`config.mk`:
```
export PLATFORM = ihp-sg13g2
export DESIGN_NAME = pipe_reg_elastic
export DESIGN_NICKNAME = d
export VERILOG_FILES = /design/src/rtl/pipe_reg_elastic.sv
export SDC_FILE = /design/constraint.sdc
export NUM_CORES = 1
export LEC_CHECK = 0
export ABC_AREA = 1
export ABC_CLOCK_PERIOD_IN_PS = 3170
export BUFFER_PORTS_ARGS = -buffer_cell sg13g2_buf_4
export CELL_PAD_IN_SITES_DETAIL_PLACEMENT = 1
export CELL_PAD_IN_SITES_GLOBAL_PLACEMENT = 1
export CORE_UTILIZATION = 39
export CTS_BUF_LIST = sg13g2_buf_8
export DETAILED_ROUTE_END_ITERATION = 10
export GPL_TIMING_DRIVEN = 0
export PLACE_DENSITY = 0.86
export SLEW_MARGIN = 20
export SYNTH_ARGS = -nofsm -noshare
export SYNTH_HDL_FRONTEND = slang
export SYNTH_SLANG_ARGS = --single-unit
```
`constraint.sdc`:
```
create_clock -name CLK -period 3.17 [get_ports CLK]
set_input_delay 0.634 -clock CLK [delete_from_list [all_inputs] [get_ports CLK]]
set_output_delay 0.634 -clock CLK [all_outputs]
set_load 0.005 [all_outputs]
```
`src/rtl/pipe_reg_elastic.sv`:
```
// rtl/pipe_reg_elastic.sv - chain of elastic skid-buffer stages with register-only ready
// Optional downstream-stall counter enabled by defining PIPE_REG_STALL_CNT_EN.
module pipe_reg_elastic #(
  parameter int               WIDTH  = 32,
  parameter int               STAGES = 1,
  parameter logic [WIDTH-1:0] BUBBLE = '0
) (
  input  logic             CLK,
  input  logic             RST,
  input  logic             flush,
  input  logic             in_valid,
  input  logic [WIDTH-1:0] in_data,
  output logic             in_ready,
  output logic             out_valid,
  output logic [WIDTH-1:0] out_data,
  input  logic             out_ready,
  output logic [31:0]      stall_cnt
);
  logic [STAGES-1:0] main_v, skid_v, stage_rdy, up_v, dn_rdy, acc, drn;
  logic [WIDTH-1:0]  main_d [STAGES];
  logic [WIDTH-1:0]  skid_d [STAGES];
  logic [WIDTH-1:0]  up_d   [STAGES];
  logic [STAGES:0]   v_chain, r_chain;

  // Ready depends only on the skid valid bit, so out_ready never reaches in_ready.
  assign stage_rdy = ~skid_v;
  assign v_chain   = {main_v, in_valid & ~flush};
  assign r_chain   = {out_ready, stage_rdy};
  assign up_v      = v_chain[STAGES-1:0];
  assign dn_rdy    = r_chain[STAGES:1];
  assign acc       = up_v & stage_rdy;
  assign drn       = main_v & dn_rdy;

  always_comb begin
    up_d[0] = in_data;
    for (int k = 1; k < STAGES; k++) up_d[k] = main_d[k-1];
  end

  always_ff @(posedge CLK or posedge RST) begin
    if (RST) begin
      main_v <= '0;
      skid_v <= '0;
      for (int k = 0; k < STAGES; k++) begin
        main_d[k] <= BUBBLE;
        skid_d[k] <= BUBBLE;
      end
    end else if (flush) begin
      main_v <= '0;
      skid_v <= '0;
      for (int k = 0; k < STAGES; k++) begin
        main_d[k] <= BUBBLE;
        skid_d[k] <= BUBBLE;
      end
    end else begin
      for (int k = 0; k < STAGES; k++) begin
        if (!main_v[k]) begin
          if (acc[k]) begin
            main_v[k] <= 1'b1;
            main_d[k] <= up_d[k];
          end
        end else if (!skid_v[k]) begin
          if (acc[k] && drn[k]) begin
            main_d[k] <= up_d[k];
          end else if (acc[k]) begin
            skid_v[k] <= 1'b1;
            skid_d[k] <= up_d[k];
          end else if (drn[k]) begin
            main_v[k] <= 1'b0;
          end
        end else if (drn[k]) begin
          main_d[k] <= skid_d[k];
          skid_v[k] <= 1'b0;
        end
      end
    end
  end

  assign in_ready  = stage_rdy[0];
  assign out_valid = main_v[STAGES-1];
  assign out_data  = main_d[STAGES-1];

`ifdef PIPE_REG_STALL_CNT_EN
  logic [31:0] stall_q;

  always_ff @(posedge CLK or posedge RST) begin
    if (RST) begin
      stall_q <= '0;
    end else if (flush) begin
      stall_q <= '0;
    end else if (out_valid && !out_ready && stall_q != 32'hFFFF_FFFF) begin
      stall_q <= stall_q + 32'd1;
    end
  end

  assign stall_cnt = stall_q;
`else
  assign stall_cnt = 32'h0;
`endif

endmodule

```
# [Word level (Yosys, flattened, before mapping)]
# Cells that the tools add are included.
[op_classes] bitwise=5 n_reduce_logical=6 n_eq_ne=4 mux=21
[op_table] operator="32-bit 2-to-1 mux" n=10
[op_table] operator="1-bit 2-to-1 mux" n=11
[op_table] operator="2-bit inequality test (second input constant)" n=2
[op_table] operator="4-bit by 2-bit inequality test with 1-bit output (second input constant)" n=1
[op_table] operator="4-bit by 3-bit inequality test with 1-bit output (second input constant)" n=1
[op_table] operator="4-bit AND reduction" n=1
[op_table] operator="2-bit nonzero test" n=2
[op_table] operator="1-bit bitwise AND" n=3
[op_table] operator="3-bit AND reduction" n=1
[op_table] operator="3-bit nonzero test" n=1
[op_table] operator="1-bit inverter" n=2
[op_table] operator="1-bit logical AND" n=1
[totals] inputBits=37 elab_cells=40 reg_bits=66 output_inout_bits=66

# [Depth between registers and ports, before layout]
# Gate-level depths: netlist of the first run.
[depth] depth_word=8 depth_mapped=8 ltp_nobuf=7

# [Least setup slack after synthesis of the first run]
# No wires, ideal clock.
[synth_timing] path_type="input-to-reg" startpoint="in flush" endpoint="reg main_d (netlist bit out_data[0])" arrival_time_ns=1.107 path_slack_ns=1.944 path_stages=7 path_buffers=1 path_cell_list="inv_4 > nand2_2 > nand2_1 > nand2_2 > buf_1 > nand3_1 > nand2_1"
[synth_between] elab_chain_cells=6 elab_cells_between_ends=9 cone_classes="2 x eq/ne; 1 x mux; 3 x bitwise; 3 x reduce/logical"
[synth_lines] element="start: declaration" line_no="10" source="input logic flush,"
[synth_lines] element="1-bit inverter" line_no="27" source="assign v_chain = {main_v, in_valid & ~flush};"
[synth_lines] element="1-bit bitwise AND" line_no="27"
[synth_lines] element="1-bit bitwise AND" line_no="31" source="assign acc = up_v & stage_rdy;"
[synth_lines] element="1-bit logical AND" line_no="62" source="if (acc[k] && drn[k]) begin"
[synth_lines] element="4-bit by 2-bit inequality test with 1-bit output (no line)"
[synth_lines] element="3-bit AND reduction (no line)"
[synth_lines] element="end signal: indexed assignment" line_no="59" source="main_d[k] <= up_d[k];"
[synth_lines] element="end signal: indexed assignment" line_no="63" source="main_d[k] <= up_d[k];"
[synth_lines] element="end signal: indexed assignment" line_no="71" source="main_d[k] <= skid_d[k];"
[synth_lines] element="end: declaration" line_no="20" source="logic [WIDTH-1:0] main_d [STAGES];"
# Several ways; a longest one is shown, not always the timed one.
# A chain may end at the register's enable or synchronous reset.

# [Worst setup path after layout of the first run]
[layout_timing] startpoint="in flush" endpoint="reg skid_d[4] (netlist bit)"
[layout_between] elab_chain_cells=6 elab_cells_between_ends=10 cone_classes="2 x eq/ne; 1 x mux; 3 x bitwise; 4 x reduce/logical"
[layout_lines] element="1-bit inverter" line_no="27"
[layout_lines] element="1-bit bitwise AND" line_no="27"
[layout_lines] element="1-bit bitwise AND" line_no="31"
[layout_lines] element="1-bit logical AND" line_no="62"
[layout_lines] element="2-bit inequality test (no line)"
[layout_lines] element="4-bit AND reduction (no line)"
[layout_lines] element="end signal: indexed assignment" line_no="66" source="skid_d[k] <= up_d[k];"
[layout_lines] element="end: declaration" line_no="21" source="logic [WIDTH-1:0] skid_d [STAGES];"
# Several ways; a longest one is shown, not always the timed one.

==> metrics, run 1 <==
Post-synth top flop dfrbpq_1; Max-Cap Viols 0; setup TNS 0 ps; clock-pin transition on the worst setup and hold timing paths 30 ps; first-pass GRT wire length 27.2 mm; # resized after CTS 0; Yosys warning count 1; R2R cell count 10; initial DRC count 212; final hold vios 0; Critical Path Start Type primary input; Die ar. roughly 0.027 mm²; largest net degree at the start of global routing 17; # H-tree levels 4; Post-Synthesis Cell Area 0.00660 mm²; critical path arrival 1780 ps; Final Slew Violations 0; Clock Sinks 66; WHS Path Cells 2; critical path required time 3280 ps; number of buffers created by CTS 17; Layout Nets 707; CP endpoint kind register; HPWL reported at the end of detailed placement 13.8 mm; outcome finished, violations left; setup slack after layout 1500 ps; Final Hold Slack between 200 and 300 ps; share of cells above drive strength 1 16.4%; CTS root buffer buf_8; sequential share of the synthesized area between 40% and 50%; Final Util 51.8%; DRT antenna net count 0; Hold WC Path Type reg2reg; Starting Density 39.6%; Post-Syn Instances 508; maximum fanout along the worst path 8; RSZ-0062 raised after global routing no; vias in the first global route 3845; Reg-to-Reg Start out_valid; Hold-fix buffers, CTS 0; PortBufs 70; Routed Metal3 length 7.05 mm; crit path kind in2reg; synthesis-to-layout area growth 30.7%; Slew @ Worst Pin between 200 and 300 ps; syn_area_per_cell 13.0 µm²; power per cell area 242 mW/mm²; GRT overflow 0; failing checks fanout limit; Setup Skew 3.41 ps; Max-slew headroom 89.4%; postcts setup bufs 0; WL Metal4 slightly above 600 µm; Non-Filler Instances 682; routability-driven placement congestion ratio 0.515; Die H approximately 170 µm; GR Util All Layers under 10%; final worst path period need 1670 ps; Worst VDD drop approximately 3.1 mV; total routed wirelength 17.4 mm; CTS tree built; Critical path origin flush; WL Metal2 9.74 mm; via/cell ratio 5.40; FMAX between 0.5 and 0.6 GHz; IO Pins 103; 1st-pass router iterations 4; Tap Count 0; initial antenna violation count 0; via count 3682; DP Worst Slack ~1300 ps; core region area 0.0167 mm²; setup slack, reg-to-reg around 1800 ps; Synth cell types 15; max-fanout violation count 1; fin crit share 52.6%; Max clock buf depth 2; row cnt 34; die width 165 µm; Setup Viol. Count Final 0; Reg2Reg Capture Point out_data[19]; latest clock arrival within the worst-skew pair 230 ps; Avg WL per Cell approximately 26 µm; leak pwr 474 nW; n_diodes 0; hold path startpoint skid_d[14]; Worst Hold Path EP skid_d[14]; drt drc 0; register bit total from synthesis 66; placed insts roughly 650
==> layout by cell type (no fill, tap or decap) <==
cell and n:
buf_1 88, buf_2 17, buf_4 70, buf_8 17
dfrbpq_1 66, inv_1 55, inv_2 2, inv_4 1
nand2_1 183, nand2_2 4, nand2b_1 14, nand3_1 83
nor2_1 47, nor2_2 1, nor3_1 1, o21ai_1 1
tielo 32
==> synthesized netlist by cell type (2+ instances only) <==
library cell / instances / area (µm²)
buf_1: 46 / 334
nor2_1: 47 / 341
nand3_1: 83 / 753
nand2b_1: 14 / 127
inv_1: 41 / 223
inv_2: 2 / 14.5
buf_2: 17 / 154
dfrbpq_1: 66 / 3230
nand2_1: 183 / 1330
nand2_2: 4 / 43.5
==> kinds of logic after synthesis <==
family	share of synthesized area, %
other	0.110
flip-flops	49.0
AND/OR/NAND/NOR	39.6
buffers and inverters	11.2
AO/OA/AOI/OAI	0.137
==> worst max path at each step <==
stage,depth (start not counted),end
after floorplan,1,out_data[0]
after global placement,2,skid_d[14]
after detailed placement,9,skid_d[12]
after CTS,9,skid_d[4]
after global routing,9,skid_d[4]
final,9,skid_d[4]
==> metrics by stage <==
stage | power (mW) | cell area [µm²]
2_1_floorplan | 1.31 | 6820
3_3_place_gp | 1.42 | 7840
3_5_place_dp | 1.43 | 8140
4_1_cts | 2.10 | 8620
5_1_grt | 2.17 | 8620
6_report | 2.09 | 8620
==> flip-flops by register name (all words and copies together) (netlist names) <==
signal / count
out_data: 32
out_valid: 1
skid_v: 1
skid_d: 32
==> power breakdown <==
part,switching [mW],internal (mW)
sequential,0.0191,1.19
combinational,0.113,0.106
clock,0.257,0.403
total,0.389,1.70
==> layer usage <==
metal   up-vias  part of all wire, %  GRT usage (%)
Metal5        -                 0.20              0
Metal1     1887                    -              -
Metal3       74                   40           12.8
Metal4        3                  3.6              0
Metal2     1718                   56           25.1
==> critical path, stage by stage <==
cell	delay (ps)
buf_4	60
inv_4	30
buf_1	170
buf_2	140
buf_1	180
buf_1	140
buf_1	210
nand3_1	150
nand2_1	60
==> area by class of cell <==
class | count | area (µm²)
Fill cell | 1247 | 8030
Sequential cell | 66 | 3230
Multi-Input combinational cell | 334 | 2620
Timing Repair Buffer | 112 | 1320
Buffer | 63 | 488
Clock buffer | 17 | 401
Inverter | 44 | 249
Tie cell | 32 | 232
Clock inverter | 14 | 76.2
(Power assumes the default switching activity.)
==> run 2, diff against run 1 <==
--- a/config.mk
+++ b/config.mk
@@ -6,7 +6,7 @@
 export NUM_CORES = 1
 export LEC_CHECK = 0
 export ABC_AREA = 1
-export ABC_CLOCK_PERIOD_IN_PS = 3170
+export ABC_CLOCK_PERIOD_IN_PS = 1600
 export BUFFER_PORTS_ARGS = -buffer_cell sg13g2_buf_4
 export CELL_PAD_IN_SITES_DETAIL_PLACEMENT = 1
 export CELL_PAD_IN_SITES_GLOBAL_PLACEMENT = 1
==> constraint.sdc (replaced) <==
create_clock -name CLK -period 1.6 [get_ports CLK]
set_input_delay 0.32 -clock CLK [delete_from_list [all_inputs] [get_ports CLK]]
set_output_delay 0.32 -clock CLK [all_outputs]
set_load 0.005 [all_outputs]
==> metrics, run 2 (synthesized netlist as in run 1, its figures left out) <==
Die H 165 µm; Max clock buf depth 2; routability-driven placement congestion ratio just over 0.5; synthesis-to-layout area growth 30.8%; Final Slew Violations 0; timing endpoint of the critical path out_data[1]; clock-pin transition on the worst setup and hold timing paths about 30 ps; Tot Pwr 4.15 mW; Setup Viol. Count Final 0; most frequent cells in the layout nand2_1, buf_1, nand3_1, buf_4, dfrbpq_1; critical path required time 1710 ps; via count 3624; Layout Nets 708; largest net degree at the start of global routing 17; core region area 0.0167 mm²; busiest layer in global routing Metal2; failing checks fanout limit; hold path startpoint in_data[17]; critical path arrival ~1500 ps; Crit path top cell by count nand2_1; postcts setup bufs 0; 1st-pass router iterations 4; Reg2Reg Capture Point out_data[1]; first-pass GRT wire length 27.3 mm; Clock Sinks 66; Worst VDD drop 7.85 mV; RSZ-0062 raised after global routing no; setup TNS 0 ps; Die ar. between 0.02 and 0.03 mm²; Avg WL per Cell 25.9 µm; CTS tree built; Clk pwr share a little under a third; Metal2 usage 24.2%; GRT overflow 0; total routed wirelength 17.7 mm; Pint 3.37 mW; critical path cell sequence nand2_1 > buf_2 > buf_1 > buf_2 > buf_1 > nand2b_1 > nand2_1 > nor2_1 > nand2_1 > nand2_1; max-fanout violation count 1; number of buffers created by CTS 17; max incr delay on CP 230 ps; Max-Cap Viols 0; Metal3 GRT Util between 10% and 20%; CP delay by family, top buffers and inverters; power per cell area 481 mW/mm²; leak pwr 472 nW; Slew @ Worst Pin around 260 ps; # resized after CTS 0; design area between 0.008 and 0.009 mm²; DRT antenna net count 0; setup slack, reg-to-reg 210 ps; placed inst area 0.00815 mm²; combinational power share 10.5%; # H-tree levels 4; Hold-fix buffers, CTS 0; crit path buf inv count 4; WP depth 10; Critical-path top delay cell dfrbpq_1; Psw 786 µW; setup slack after layout ~210 ps; HPWL reported at the end of detailed placement 14.0 mm; via/cell ratio 5.31; n_diodes 0; sequential fraction of design power 57.7%; initial DRC count 204; Reg-to-Reg Start out_valid; Tap Count 0; final worst path period need 1390 ps; outcome finished, violations left; most common cell after layout, fill and taps aside nand2_1; crit path kind reg2reg; CTS root buffer buf_8; Starting Density approximately two fifths; CP endpoint kind register; fin crit share 86.7%; maximum fanout along the worst path 8; initial antenna violation count 0; GR Util All Layers 9.16%; vias in the first global route slightly below 4000; DP Worst Slack 38.1 ps; drt drc 0; Critical path origin out_valid; FMAX 0.721 GHz; Sw Share 18.9%; latest clock arrival within the worst-skew pair ~230 ps; final hold vios 0; Max-slew headroom 89.6%; R2R cell count 10; Final Hold Slack around 260 ps; Hold WC Path Type in2reg; row cnt 34; Setup Skew around 4.3 ps; die width 165 µm; Critical Path Start Type register; Metal4 GRT Util 0%; Filler Cell Count roughly 1300; PortBufs 70; IO Pins 103; share of cells above drive strength 1 16.5%
[run 2: area by class of cell]
| class | instances | area, µm² | area share (%) |
|---|---|---|---|
| Tie cell | 32 | 232 | 2.69 |
| Timing Repair Buffer | 113 | 1330 | 15.4 |
| Inverter | 44 | 250 | 2.90 |
| Sequential cell | 66 | 3230 | 37.5 |
| Multi-Input combinational cell | 334 | 2620 | 30.4 |
| Clock buffer | 17 | 401 | 4.65 |
| Clock inverter | 14 | 76.2 | 0.883 |
| Buffer | 63 | 488 | 5.65 |
[run 2: metrics by stage]
| stage | std cells | util [%] |
|---|---|---|
| CTS | 683 | 51.8 |
| detailed placement | 652 | 49.0 |
| finish | 683 | 51.8 |
| floorplan | 539 | - |
| global placement | 609 | 47.1 |
| global route | 683 | 51.8 |
[run 2: how the worst min path moves through the flow]
| stage | slack (ps) | to | cells past startpoint |
|---|---|---|---|
| 4_1_cts | 250 | skid_d[17] | 3 |
| 3_5_place_dp | 290 | skid_d[1] | 2 |
| 3_3_place_gp | 280 | skid_d[16] | 2 |
| 2_1_floorplan | 270 | skid_d[0] | 2 |
| 6_report | 260 | skid_d[17] | 3 |
| 5_1_grt | 240 | skid_d[29] | 3 |
[run 2: tightest hold or removal path, delay by kind of cell]
family                 cells  cell delay (ps)
buffers and inverters      1               60
AND/OR/NAND/NOR            2               70
[run 2: power by group through the flow]
| stage | Sequential, mW | Clock [mW] | Combinational, mW |
|---|---|---|---|
| 2_1_floorplan | 2.41 | 0 | 0.192 |
| 3_3_place_gp | 2.41 | 0 | 0.392 |
| 3_5_place_dp | 2.42 | 0 | 0.431 |
| 4_1_cts | 2.40 | 1.34 | 0.436 |
| 5_1_grt | 2.40 | 1.41 | 0.487 |
| 6_report | 2.40 | 1.32 | 0.438 |
[run 2: metal layers]
layer | share of wire, % | routed length [µm] | vias up
Metal2 | 57 | 10000 | 1681
Metal5 | 0 | 0 | -
Metal4 | 1.5 | 272 | 0
Metal3 | 42 | 7380 | 46
Metal1 | - | - | 1897
==> run 3, diff against run 2 <==
--- a/config.mk
+++ b/config.mk
@@ -14,7 +14,7 @@
 export CTS_BUF_LIST = sg13g2_buf_8
 export DETAILED_ROUTE_END_ITERATION = 10
 export GPL_TIMING_DRIVEN = 0
-export PLACE_DENSITY = 0.86
+export PLACE_DENSITY = 0.78
 export SLEW_MARGIN = 20
 export SYNTH_ARGS = -nofsm -noshare
 export SYNTH_HDL_FRONTEND = slang
==> constraint.sdc (replaced) <==
create_clock -name CLK -period 1.6 [get_ports CLK]
set_input_delay 0.08 -clock CLK [delete_from_list [all_inputs] [get_ports CLK]]
set_output_delay 0.08 -clock CLK [all_outputs]
set_load 0.005 [all_outputs]
==> metrics, run 3 (synthesized netlist as in run 1, its figures left out) <==
setup TNS 0 ps; multi-input logic area 0.00262 mm²; share of cells above drive strength 1 between 10% and 20%; Setup Viol. Count Final 0; largest net degree at the start of global routing 17; clock-pin transition on the worst setup and hold timing paths 30 ps; hold path startpoint in_data[3]; row cnt 34; Critical Path Start Type register; final worst path period need 1370 ps; critical path cell sequence buf_2 > buf_1 > buf_2 > buf_1 > nand3_1 > nand2_1 > nor2_1 > nand2_1 > nand2_1; initial antenna violation count 0; synthesis-to-layout area growth 31.1%; Filler Cell Count approximately 1200; CTS root buffer buf_8; critical path arrival 1480 ps; n_diodes 0; max incr delay on CP roughly 230 ps; critical path required time 1710 ps; Register Area ~0.0032 mm²; # resized after CTS 0; Routed Metal3 length approximately 7.3 mm; die width 165 µm; # H-tree levels 4; total routed wirelength between 15 and 20 mm; crit path buf inv count 4; Clock Sinks 66; IO Pins between 100 and 150; final hold vios 0; max-fanout violation count 1; outcome finished, violations left; Avg WL per Cell roughly 26 µm; first-pass GRT wire length 26.7 mm; 1st-pass router iterations 4; routability-driven placement congestion ratio 0.500; CP delay by family, top buffers and inverters; most frequent cells in the layout nand2_1, buf_1, nand3_1, buf_4, dfrbpq_1; CP endpoint kind register; GRT overflow 0; Max-slew headroom 89.5%; design area a little under 0.009 mm²; core region area about 0.017 mm²; Setup Skew between 3 and 4 ps; Die H about 170 µm; Tot Pwr 4.14 mW; setup slack after layout ~230 ps; FMAX 0.729 GHz; Max clock buf depth 2; initial DRC count 163; vias in the first global route 3810; Die ar. around 0.027 mm²; maximum fanout along the worst path 8; Reg-to-Reg Start out_valid; Slew @ Worst Pin around 260 ps; via count approximately 3600; via/cell ratio 5.27; Critical path origin out_valid; setup slack, reg-to-reg about 230 ps; RSZ-0062 raised after global routing no; Max-Cap Viols 0; R2R cell count 9; Crit path top cell by count nand2_1; fin crit share 85.7%; leak pwr 474 nW; failing checks fanout limit; Final Slew Violations 0; Worst VDD drop 11.1 mV; HPWL reported at the end of detailed placement approximately 14 mm; WP depth 9; WL Metal4 213 µm; Hold WC Path Type in2reg; Final Util around half; most common cell after layout, fill and taps aside nand2_1; drt drc 0; Tap Count 0; power per cell area 479 mW/mm²; Starting Density 39.6%; DRT antenna net count 0; WL Metal2 10.1 mm; PortBufs 70; DP Worst Slack 106 ps; CTS tree built; latest clock arrival within the worst-skew pair 230 ps; WHS Path Cells 3; number of buffers created by CTS 17; GR Util All Layers 9.06%; Layout Nets 710; crit path kind reg2reg; placed inst area 0.00816 mm²; Critical-path top delay cell dfrbpq_1
run 3: cell types whose count changed in the layout (fill, tap and decap cells not counted):
cell / before / now
buf_1: 89 / 90
dlygate4sd3_1: 0 / 1
inv_1: 54 / 55
inv_2: 3 / 2
run 3: stage by stage:
step | hold slack [ps] | cells
3_5_place_dp | 257 | 653
5_1_grt | 7.51 | 685
6_report | 24.1 | 685
4_1_cts | 9.75 | 684
2_1_floorplan | 183 | 539
3_3_place_gp | 252 | 609
run 3: timing repair:
action,in CTS,in global routing
hold buffers,0,1
setup buffers,0,0
hold endpoints to repair,0,1
run 3: path summary, 6_finish.rpt:
path / to
max: out_data[31]
min: skid_d[3]
max reg2reg: out_data[31]
min reg2reg: skid_d[2]
max in group asynchronous: skid_d[19]
min in group asynchronous: out_data[9]
run 3: tightest hold or removal path, cell delays in order:
cell and delay (ps):
buf_4 60, nand2_1 30, nand2_1 40
run 3: where the power goes:
| group | switching [mW] | internal, mW |
|---|---|---|
| logic | 0.229 | 0.211 |
| registers | 0.0374 | 2.36 |
| clock network | 0.509 | 0.798 |
| total | 0.776 | 3.37 |
run 3: routing by layer:
metal / GRT usage, % / share of wire, % / vias to the layer above
Metal5: 0 / 0.080 / -
Metal4: 0 / 1.2 / 2
Metal3: 13.5 / 41 / 47
Metal2: 23.8 / 57 / 1667
Metal1: - / - / 1896
run 3: area by class of cell:
cell class / instances / share of cell area, %
Clock buffer: 17 / 4.63
Multi-Input combinational cell: 334 / 30.3
Buffer: 63 / 5.64
Tie cell: 32 / 2.68
Clock inverter: 14 / 0.881
Sequential cell: 66 / 37.4
Inverter: 44 / 2.87
Timing Repair Buffer: 115 / 15.6
